==> config.mk <==
export PLATFORM = asap7
export DESIGN_NAME = div
export DESIGN_NICKNAME = d
export VERILOG_FILES = /design/src/rtl/div_pkg.sv /design/src/rtl/div_step.sv /design/src/rtl/div.sv
export SDC_FILE = /design/constraint.sdc
export NUM_CORES = 1
export LEC_CHECK = 0
export ABC_AREA = 0
export BUFFER_PORTS_ARGS = -buffer_cell BUFx2_ASAP7_75t_R
export CAP_MARGIN = 10
export CORE_MARGIN = 1
export CORE_UTILIZATION = 61
export CORNER = BC
export CTS_CLUSTER_SIZE = 30
export DETAILED_ROUTE_END_ITERATION = 7
export PLACE_DENSITY_LB_ADDON = 0.08
export SLEW_MARGIN = 20
export SYNTH_ARGS = -nofsm -noshare
export SYNTH_HDL_FRONTEND = slang
export SYNTH_SLANG_ARGS = --single-unit
export TNS_END_PERCENT = 100
==> constraint.sdc <==
# times in ps, capacitances in fF
create_clock -name clk -period 438 [get_ports clk]
set_clock_uncertainty 10 [all_clocks]
set_input_delay 87.6 -clock clk [delete_from_list [all_inputs] [get_ports clk]]
set_output_delay 87.6 -clock clk [all_outputs]
set_load 3 [all_outputs]
==> src/rtl/div_pkg.sv <==
// Shared CPU arithmetic-unit constants.
//   CPU_WIDTH      : default datapath width for the multi-cycle units
//   DIV_*          : divider FSM state encodings
//   MULT_*         : multiplier FSM state encodings and latency
// The divider and multiplier present identical busy/done handshakes, so the
// pipeline stall logic can treat either unit the same way.
package div_pkg;

   localparam int CPU_WIDTH = 32;

   // Divider FSM
   localparam logic [1:0] DIV_IDLE = 2'd0;
   localparam logic [1:0] DIV_RUN  = 2'd1;
   localparam logic [1:0] DIV_FIX  = 2'd2;

   // Multiplier FSM (kept here so both units share one encoding scheme)
   localparam logic [1:0] MULT_IDLE = 2'd0;
   localparam logic [1:0] MULT_RUN  = 2'd1;
   localparam logic [1:0] MULT_DONE = 2'd2;
   localparam int         MULT_CYCLES = 4;

endpackage

==> src/rtl/div_step.sv <==
// One restoring division iteration (purely combinational).
//   rem      : current partial remainder (WIDTH+1 bits)
//   dvd_bit  : next dividend bit, shifted in at the LSB
//   divisor  : divisor magnitude
//   rem_next : partial remainder after shift/compare/subtract
//   q_bit    : quotient bit produced by this iteration
module div_step #(
   parameter int WIDTH = 32
) (
   input  logic [WIDTH:0]   rem,
   input  logic             dvd_bit,
   input  logic [WIDTH-1:0] divisor,
   output logic [WIDTH:0]   rem_next,
   output logic             q_bit
);

   // Two guard bits so the shifted remainder never overflows the compare.
   logic [WIDTH+1:0] shifted;
   logic [WIDTH+1:0] divisor_ext;

   assign shifted     = {rem, dvd_bit};
   assign divisor_ext = {2'b00, divisor};
   assign q_bit       = (shifted >= divisor_ext);
   assign rem_next    = q_bit ? (WIDTH+1)'(shifted - divisor_ext)
                              : (WIDTH+1)'(shifted);

endmodule

==> src/rtl/div.sv <==
// Multi-cycle signed/unsigned integer divider (restoring, one bit per cycle).
//   clk   : clock, all state changes on rising edge
//   reset : synchronous active-high reset
//   start : request a divide (sampled only while idle)
//   sign  : 1 = signed, 0 = unsigned; captured with start
//   a, b  : dividend, divisor; captured with start
//   q, r  : registered quotient / remainder, held between done pulses
//   busy  : high while a divide is in progress
//   done  : one-cycle pulse when q/r/dz update
//   dz    : divide-by-zero flag, updated with q/r
module div
   import div_pkg::*;
#(
   parameter int WIDTH = CPU_WIDTH
) (
   input  logic             clk,
   input  logic             reset,
   input  logic             start,
   input  logic             sign,
   input  logic [WIDTH-1:0] a,
   input  logic [WIDTH-1:0] b,
   output logic [WIDTH-1:0] q,
   output logic [WIDTH-1:0] r,
   output logic             busy,
   output logic             done,
   output logic             dz
);

   localparam logic [5:0] LAST_ITER = 6'(WIDTH - 1);

   logic [1:0]       state_reg;
   logic [5:0]       cnt_reg;
   logic [WIDTH:0]   rem_reg;
   logic [WIDTH-1:0] quo_reg;    // dividend bits shift out MSB, quotient bits shift in LSB
   logic [WIDTH-1:0] dvsr_reg;
   logic             q_neg_reg;
   logic             r_neg_reg;
   logic             dz_reg;

   logic [WIDTH-1:0] a_mag;
   logic [WIDTH-1:0] b_mag;
   logic [WIDTH:0]   rem_next;
   logic             q_bit;

   // Magnitudes; the most negative value maps onto itself, which is the
   // correct unsigned magnitude.
   assign a_mag = (sign && a[WIDTH-1]) ? -a : a;
   assign b_mag = (sign && b[WIDTH-1]) ? -b : b;

   div_step #(.WIDTH(WIDTH)) u_step (
      .rem      (rem_reg),
      .dvd_bit  (quo_reg[WIDTH-1]),
      .divisor  (dvsr_reg),
      .rem_next (rem_next),
      .q_bit    (q_bit)
   );

   always_ff @(posedge clk) begin
      if (reset) begin
         state_reg <= DIV_IDLE;
         cnt_reg   <= '0;
         rem_reg   <= '0;
         quo_reg   <= '0;
         dvsr_reg  <= '0;
         q_neg_reg <= 1'b0;
         r_neg_reg <= 1'b0;
         dz_reg    <= 1'b0;
         q         <= '0;
         r         <= '0;
         busy      <= 1'b0;
         done      <= 1'b0;
         dz        <= 1'b0;
      end else begin
         done <= 1'b0;
         case (state_reg)
            DIV_IDLE: begin
               if (start) begin
                  quo_reg   <= a_mag;
                  dvsr_reg  <= b_mag;
                  rem_reg   <= '0;
                  q_neg_reg <= sign && (a[WIDTH-1] ^ b[WIDTH-1]);
                  r_neg_reg <= sign && a[WIDTH-1];
                  dz_reg    <= (b == '0);
                  cnt_reg   <= '0;
                  busy      <= 1'b1;
                  state_reg <= DIV_RUN;
               end
            end
            DIV_RUN: begin
               rem_reg <= rem_next;
               quo_reg <= {quo_reg[WIDTH-2:0], q_bit};
               cnt_reg <= cnt_reg + 6'd1;
               if (cnt_reg == LAST_ITER)
                  state_reg <= DIV_FIX;
            end
            DIV_FIX: begin
               // With b==0 the iterations leave rem = |a| and every quotient
               // bit set, so only q needs forcing; the remainder sign fix
               // restores the original a.
               if (dz_reg)
                  q <= '1;
               else
                  q <= q_neg_reg ? -quo_reg : quo_reg;
               r         <= r_neg_reg ? -rem_reg[WIDTH-1:0] : rem_reg[WIDTH-1:0];
               dz        <= dz_reg;
               done      <= 1'b1;
               busy      <= 1'b0;
               state_reg <= DIV_IDLE;
            end
            default: state_reg <= DIV_IDLE;
         endcase
      end
   end

endmodule

==> flow_summary_export.csv, run 1 <==
group,metric,value,unit
setup_path,critPathCaptureType,"flop",
setup_path,cp.arrival,411,ps
cells_and_area,n_antenna_cell,0,
yosys,syn_area,188,um^2
global_route,grt_max_degree,80,
setup_path,critPathMaxStageDelay,57,ps
yosys,syn_nets,1582,
floorplan,fp.dieW,19.6,um
cts,cts_tree,"built",
cts,h-tree-depth,4,
cts,clkLatencyLatePin,71,ps
routing,wl_per_cell,2.45,um
cts,ctsResizeCount,0,
power,vdd_ir_drop_max,5850,uV
setup_path,crit_family,"simple AND/OR/NAND/NOR gates",
yosys,yosysUniqueCellTypes,38,
setup_path,worstPathMaxFanout,25,
routing,vias,14200,
sta,hold_viol,0,
floorplan,dieArea,383,um^2
cells_and_area,layout.cells.most_common,"DFFHQNx1",
power,p_seq_share,27.6,%
routing,wl_m3,1890,um
floorplan,pin_count,135,
cts,clk_path_buf_depth,2,
cells_and_area,largest_reg_flops,33,
sta,finalSetupViolCount,0,
global_route,grt_pass1_vias,12300,
power,power.leakage,141,nW
routing,maxUsedRoutingLayer,"M6",
routing,avgViaCountPerCell,8.25,
power,swShare,36.7,%
cts,clkSinkCount,175,
yosys,ys_top_cells_by_area,"DFFHQNx1 27%, XNOR2x2 14%, AO21x1 5.6%",
setup_path,critPathLaunchType,"flop",
setup_path,cpMaxStageDelayCell,"DFFHQNx1",
placed_design,place_ws,42.2,ps
power,p_per_area,13700,nW/um^2
power,comb_power_share,51.8,%
placed_design,place_hpwl,3250,um
cts,clk_pin_slew,15,ps
cells_and_area,nets,1647,
yosys,yosys_register_bits,175,
yosys,avgSynthCellArea,0.124,um^2
cts,root_buffer,"BUFx4",
cells_and_area,drive_gt1_share,42.1,%
routing,wl_m4,511,um
routing,drtIter0Drc,461,
yosys,yosysTopAreaCell,"DFFHQNx1",
setup_path,critPathBufInv,0,
sta,grt_setup_unrepaired,"false",
sta,setup_ws,77.4,ps
placed_design,io_buffers,134,
sta,max_freq,2770,MHz
yosys,synthCells,1513,
routing,drc,0,
floorplan,num_rows,64,
cts,postCtsSetupBuffers,0,
power,pwr-share-clk,20.6,%
setup_path,path_cells,"AND2x2 -> FAx1 -> MAJx2 -> OA211x2 -> OA21x2 -> OAI21x1 -> AO21x1 -> AND2x2 -> OR4x1 -> AO32x1",
sta,tns,0,ps
sta,finalCritPeriodShare,82.3,%
power,intPower,0.00175,W
cells_and_area,synthToLayoutAreaGrowth,7.26,%
cts,hold_buffers,0,
sta,drv_slew,0,
routing,wirelength,4220,um
sta,worstMarginPinSlew,183,ps
floorplan,die_h,19.6,um
setup_path,path_common_cell,"AND2x2",
power,p_sw,0.00101,W
sta,min_period,361,ps
routing,wl_m2,1730,um
floorplan,start_util,62.2,%
cts,cts_buffers,17,
yosys,yosysTopAreaCellShare,27.1,%
floorplan,core-area,302,um^2
run,drv_cap,0,
setup_path,required,488,ps
status,status,"completed",
yosys,seq_area_frac_synth,27.1,%
global_route,grt_pass1_wl,6440,um
placed_design,gp_congestion,0.617,
global_route,grt_util_all_layers,13.1,%
hold_path,hp-class,"reg -> reg",
setup_path,critical_path_class,"reg -> reg",
routing,drtPass1Iterations,4,
yosys,yosysWarnings,1,
sta,maxSlewHeadroom,42.8,%
routing,postRouteAntennaNets,0,
cells_and_area,final_cell_mix,"175 x DFFHQNx1, 168 x XNOR2x2, 166 x INVx1, 134 x BUFx2, 120 x AO21x1",
global_route,gr-total-overflow,0,
==> routing by layer <==
| metal | vias up | global-route usage, % |
|---|---|---|
| M1 | 5440 | - |
| M2 | 7685 | 33.7 |
| M3 | 950 | 24.0 |
| M4 | 100 | 3.87 |
| M5 | 2 | 2.34 |
| M6 | 0 | 0 |
| M7 | - | 0 |
==> through the flow <==
step                area [um^2]  hold WS (ps)  std cells  power, W  utilization, %
global route                202          26.8       1719   0.00282            66.7
finish                      202          25.5       1719   0.00276            66.7
global placement            195          25.3       1687   0.00218            64.7
detailed placement          195          25.4       1687   0.00219            64.7
floorplan                   188          24.4       1513   0.00206               -
CTS                         202          25.7       1719   0.00274            66.7
==> kinds of logic (layout without fill, tap and decap cells) <==
| family | after synthesis | in the layout | synth area share (%) |
|---|---|---|---|
| buffers and inverters | 270 | 348 | 7.90 |
| AOI/OAI and AO/OA | 460 | 460 | 28.3 |
| and+or+nand+nor | 409 | 409 | 19.9 |
| DFF | 175 | 175 | 27.1 |
| adders and majority gates | 13 | 13 | 0.946 |
| xor gates and xnor gates | 186 | 186 | 15.9 |
==> area by class of cell <==
cell class | instances | area [um^2]
flip-flops and latches | 175 | 51.0
inverters | 166 | 7.26
fillers | 1651 | 101
clock buffers | 20 | 4.16
clock inverters | 12 | 2.14
well taps | 128 | 3.73
multi-input cells | 1068 | 122
repair buffers | 150 | 11.2
==> synth_stat cells <==
master and count:
AND2x2 85, AND3x1 56, AND4x1 13, AND5x1 8, AO211x2 1, AO21x1 120, AO221x1 66, AO222x2 1
AO22x1 11, AO31x2 4, AO32x1 38, AOI211x1 7, AOI21x1 15, AOI221x1 3, BUFx2 103, BUFx3 1
DFFHQNx1 175, FAx1 1, INVx1 166, MAJx2 12, NAND2x1 76, NAND3x1 3, NOR2x1 48, NOR3x1 5
OA211x2 73, OA21x2 79, OA222x2 1, OA22x2 1, OA31x2 2, OAI21x1 20, OAI22x1 18, OR2x2 44
OR3x1 43, OR4x1 16, OR5x1 12, XNOR2x1 1, XNOR2x2 168, XOR2x2 17
==> path summary, 6_finish.rpt <==
| path | from | to | slack, ps | cells after the start |
|---|---|---|---|---|
| max | quo_reg[31] | rem_reg[24] | 77 | 10 |
| min | r[28] | r[28] | 25 | 1 |
| max reg2reg | quo_reg[31] | rem_reg[24] | 77 | 10 |
| min reg2reg | r[28] | r[28] | 25 | 1 |
==> power by group through the flow <==
stage               combinational, W  sequential (W)  clock [W]
global placement             0.00140        0.000780          0
global route                 0.00147        0.000765   0.000585
floorplan                    0.00132        0.000736          0
finish                       0.00143        0.000761   0.000568
CTS                          0.00141        0.000761   0.000567
detailed placement           0.00141        0.000780          0
==> worst reg2reg max path: cells and delay by family, from the launching register on <==
kind / cells / stage delay (ps)
AOI/OAI and AO/OA: 5 / 116
adders and majority gates: 2 / 48
DFF: 1 / 57
and+or+nand+nor: 3 / 123
(Power assumes the default switching activity.)
==> run 2: changes to the inputs <==
clock period = 350 ps   (was 438 ps; I/O delays follow)
==> flow_summary_export.csv, run 2 (synthesis results as in run 1) <==
group,metric,value,unit
sta,hold_viol,0,
routing,wl_m2,1750,um
status,status,"completed",
routing,drc,0,
floorplan,core-area,302,um^2
placed_design,io_buffers,134,
setup_path,critPathCaptureType,"flop",
sta,max_freq,3060,MHz
global_route,grt_pass1_wl,6570,um
routing,avgViaCountPerCell,8.09,
power,p_seq_share,26.1,%
floorplan,start_util,62.2,%
power,pwr-share-clk,20.8,%
power,p_per_area,17200,nW/um^2
setup_path,path_cells,"INVx1 -> AND2x2 -> FAx1 -> MAJx2 -> OA211x2 -> OA21x2 -> OAI21x1 -> AO21x1 -> AND2x2 -> BUFx6f -> OR3x1 -> AO32x1",
routing,wl_m4,500,um
cells_and_area,n_antenna_cell,0,
cts,cts_tree,"built",
setup_path,cpMaxStageDelayCell,"DFFHQNx1",
sta,drv_slew,0,
routing,wl_per_cell,2.45,um
cts,hold_buffers,0,
routing,vias,14300,
routing,drtIter0Drc,503,
sta,tns,0,ps
floorplan,pin_count,135,
cts,clkLatencyLatePin,67,ps
setup_path,required,401,ps
sta,min_period,327,ps
cells_and_area,nets,1700,
sta,grt_setup_unrepaired,"false",
cts,ctsResizeCount,0,
setup_path,path_common_cell,"AND2x2",
global_route,grt_max_degree,70,
cts,cts_buffers,17,
cts,clk_pin_slew,15,ps
cells_and_area,layout.cells.most_common,"DFFHQNx1",
setup_path,r2r_slack,23,ps
cells_and_area,final_util,68.4,%
power,p_sw,0.00127,W
sta,worstMarginPinSlew,163,ps
cells_and_area,largest_reg_flops,33,
setup_path,worstPathMaxFanout,11,
cts,h-tree-depth,4,
global_route,gr-total-overflow,0,
sta,finalSetupViolCount,0,
run,drv_cap,0,
floorplan,fp.dieW,19.6,um
power,comb_power_share,53.1,%
routing,postRouteAntennaNets,0,
floorplan,num_rows,64,
power,intPower,0.00228,W
routing,drtPass1Iterations,6,
power,power.leakage,147,nW
global_route,grt_util_all_layers,13.4,%
placed_design,place_hpwl,3370,um
placed_design,gp_congestion,0.618,
floorplan,die_h,19.6,um
cells_and_area,final_cell_mix,"175 x DFFHQNx1, 168 x XNOR2x2, 166 x INVx1, 134 x BUFx2, 120 x AO21x1",
power,swShare,35.8,%
cts,root_buffer,"BUFx4",
hold_path,hp-class,"in -> reg",
sta,maxSlewHeadroom,49.0,%
setup_path,cp.arrival,378,ps
cells_and_area,synthToLayoutAreaGrowth,9.89,%
setup_path,critPathMaxStageDelay,40,ps
cells_and_area,drive_gt1_share,44.0,%
cts,clkSinkCount,175,
cts,clk_path_buf_depth,2,
power,vdd_ir_drop_max,7440,uV
sta,finalCritPeriodShare,93.3,%
cts,postCtsSetupBuffers,0,
routing,wl_m3,1970,um
setup_path,crit_family,"compound AO/OA/AOI/OAI gates",
floorplan,dieArea,383,um^2
global_route,grt_pass1_vias,12600,
setup_path,critPathBufInv,2,
setup_path,critPathLaunchType,"flop",
setup_path,critical_path_class,"reg -> reg",
routing,wirelength,4340,um
-- run 2: cell count changes in the layout (fill, tap and decap cells not counted), moves of 2 or more --
cell and delta:
INVx6 -2, BUFx3 +50, BUFx6f +3, BUFx4f +2
-- run 2: final timing paths --
path,startpoint,end,depth (start not counted)
min reg2reg,r[28],r[28],1
min,start,busy,3
max reg2reg,dvsr_reg[0],rem_reg[6],12
max,dvsr_reg[0],rem_reg[6],12
-- run 2: power by group through the flow --
| stage | Sequential, W | Clock (W) | Combinational [W] |
|---|---|---|---|
| finish | 0.000929 | 0.000738 | 0.00189 |
| global route | 0.000933 | 0.000760 | 0.00195 |
| CTS | 0.000928 | 0.000737 | 0.00187 |
| detailed placement | 0.000953 | 0 | 0.00186 |
| global placement | 0.000952 | 0 | 0.00185 |
| floorplan | 0.000921 | 0 | 0.00166 |
-- run 2: area by class of cell --
type	count	area (um^2)
multi-input combinational	1068	122
fill	1645	95.6
sequential	175	51.0
timing repair buffer	203	16.0
inverter	166	7.26
clock buffer	23	4.83
tap	128	3.73
clock inverter	9	1.60
-- run 2: routing by layer --
| metal | part of all wire, % | track usage [%] |
|---|---|---|
| M2 | 40 | 33.8 |
| M3 | 45 | 25.1 |
| M4 | 12 | 3.72 |
| M5 | 2.7 | 3.00 |
| M6 | 0 | 0 |
| M7 | 0 | 0 |
-- run 2: worst reg2reg max path: cells and delay by family (launching register included) --
family | cells | stage delay [ps]
buffers and inverters | 2 | 32
adder cells (fa/ha/maj) | 2 | 48
AO/OA/AOI/OAI | 5 | 117
AND/OR/NAND/NOR | 3 | 75
flip-flops | 1 | 40
-- run 2: per-stage QoR --
stage                     cell area (um^2)  hold WS (ps)  setup slack (ps)  std cells  power (W)
after CTS                              207          15.5              28.4       1772    0.00354
after global placement                 200          25.4             -3.61       1740    0.00280
after global routing                   207          15.3              16.6       1772    0.00364
after detailed placement               200          25.4             -4.12       1740    0.00282
after floorplan                        188          24.4              3.23       1513    0.00258
final                                  207          15.4              23.4       1772    0.00355
==> run 3: changes to the inputs <==
CORE_ASPECT_RATIO = 0.5   (was not set)
==> flow_summary_export.csv, run 3 (synthesis results as in run 1) <==
group,metric,value,unit
power,power.leakage,149,nW
setup_path,critical_path_class,"reg -> reg",
setup_path,critPathLaunchType,"flop",
cts,clkSinkCount,175,
routing,drc,0,
sta,tns,0,ps
setup_path,ff2ff_path_depth,12,
cells_and_area,largest_reg_flops,33,
floorplan,pin_count,135,
floorplan,die_h,14.4,um
cts,ctsResizeCount,0,
cts,cts_buffers,17,
cells_and_area,nets,1697,
routing,drtIter0Drc,366,
sta,hold_viol,0,
power,p_per_area,18000,nW/um^2
cts,postCtsSetupBuffers,0,
sta,whs,18.6,ps
global_route,grt_pass1_wl,6560,um
placed_design,io_buffers,134,
status,status,"completed",
cts,root_buffer,"BUFx8",
sta,min_period,328,ps
sta,maxSlewHeadroom,43.4,%
cells_and_area,drive_gt1_share,43.9,%
cts,cts_tree,"built",
placed_design,place_ws,-17.7,ps
sta,grt_setup_unrepaired,"false",
sta,max_freq,3050,MHz
global_route,grt_max_degree,76,
global_route,gr-total-overflow,0,
setup_path,required,396,ps
sta,drv_slew,0,
sta,finalCritPeriodShare,93.8,%
global_route,grt_pass1_vias,13100,
floorplan,num_rows,45,
cells_and_area,stdcell_count,1731,
setup_path,critPathCaptureType,"flop",
placed_design,gp_congestion,0.636,
routing,wl_per_cell,2.46,um
routing,wirelength,4250,um
routing,vias,14500,
cells_and_area,fill_cells,1596,
cells_and_area,synthToLayoutAreaGrowth,10.1,%
routing,avgViaCountPerCell,8.37,
cells_and_area,layout.cells.most_common,"DFFHQNx1",
floorplan,start_util,62.5,%
cells_and_area,n_antenna_cell,0,
setup_path,cp.arrival,374,ps
routing,postRouteAntennaNets,0,
cts,clk_path_buf_depth,2,
sta,setup_ws,21.6,ps
setup_path,r2r_end,"rem_reg[24]",
cts,clkLatencyLatePin,62,ps
global_route,grt_util_all_layers,13.1,%
setup_path,worstPathMaxFanout,8,
setup_path,crit_start,"dvsr_reg[0]",
sta,finalSetupViolCount,0,
placed_design,place_hpwl,3200,um
sta,worstMarginPinSlew,181,ps
floorplan,core-area,301,um^2
setup_path,crit_end,"rem_reg[24]",
setup_path,r2r_slack,22,ps
routing,drtPass1Iterations,6,
setup_path,regToRegStartpoint,"dvsr_reg[0]",
cts,clk_pin_slew,11,ps
hold_path,hp-class,"in -> reg",
cts,h-tree-depth,4,
run,drv_cap,0,
cells_and_area,final_cell_mix,"175 x DFFHQNx1, 168 x XNOR2x2, 166 x INVx1, 134 x BUFx2, 120 x AO21x1",
cts,hold_buffers,0,
floorplan,dieArea,387,um^2
floorplan,fp.dieW,26.8,um
power,vdd_ir_drop_max,6620,uV
placed_design,place_inst,1699,
run 3: changes by cell type in the layout (fill, tap and decap cells not counted), sizes merged:
| cell | delta |
|---|---|
| BUF | -4 |
| CKINVDC | +1 |
run 3: through the flow:
step                      area [um^2]  total power, W  utilization (%)
after CTS                         207         0.00370             68.8
after floorplan                   188         0.00258                -
after global placement            199         0.00279             66.0
after detailed placement          199         0.00280             66.0
final                             207         0.00372             68.8
after global routing              207         0.00381             68.8
run 3: layout make-up:
| type | count | area (um^2) | share of cell area [%] |
|---|---|---|---|
| Tap cell | 90 | 2.62 | 1.27 |
| Clock buffer | 22 | 6.44 | 3.11 |
| Timing Repair Buffer | 200 | 15.7 | 7.59 |
| Clock inverter | 10 | 1.88 | 0.908 |
| Multi-Input combinational cell | 1068 | 122 | 59.0 |
| Sequential cell | 175 | 51.0 | 24.6 |
| Inverter | 166 | 7.26 | 3.50 |
run 3: how the worst min path moves through the flow:
stage               startpoint          to  depth (start not counted)
floorplan                r[11]       r[11]                          1
global placement         r[25]       r[25]                          1
detailed placement       r[29]       r[29]                          1
CTS                      reset  cnt_reg[1]                          2
global route             reset  cnt_reg[1]                          2
finish                   reset  cnt_reg[1]                          2
run 3: report_power, final:
group          leakage [nW]  switching, W  internal (W)  total (W)
registers              28.6     0.0000885      0.000843   0.000932
clock network          7.30      0.000364      0.000549   0.000913
logic                   113      0.000849       0.00103    0.00188
total                   149       0.00130       0.00242    0.00372
run 3: per-layer routing:
layer	wire length, um	global-route usage [%]	part of all wire [%]
M6	21	0	0.49
M5	131	3.26	3.1
M2	1560	30.2	37
M4	526	3.92	12
M3	2020	26.0	47
M7	0	0	0
run 3: critical path: stages (launching register included):
cell	delay, ps
DFFHQNx1	39
INVx1	17
AND2x2	22
FAx1	24
MAJx2	25
OA211x2	25
OA21x2	23
OAI21x1	14
AO21x1	27
AND2x2	28
BUFx6f	20
OR4x1	25
AO32x1	22
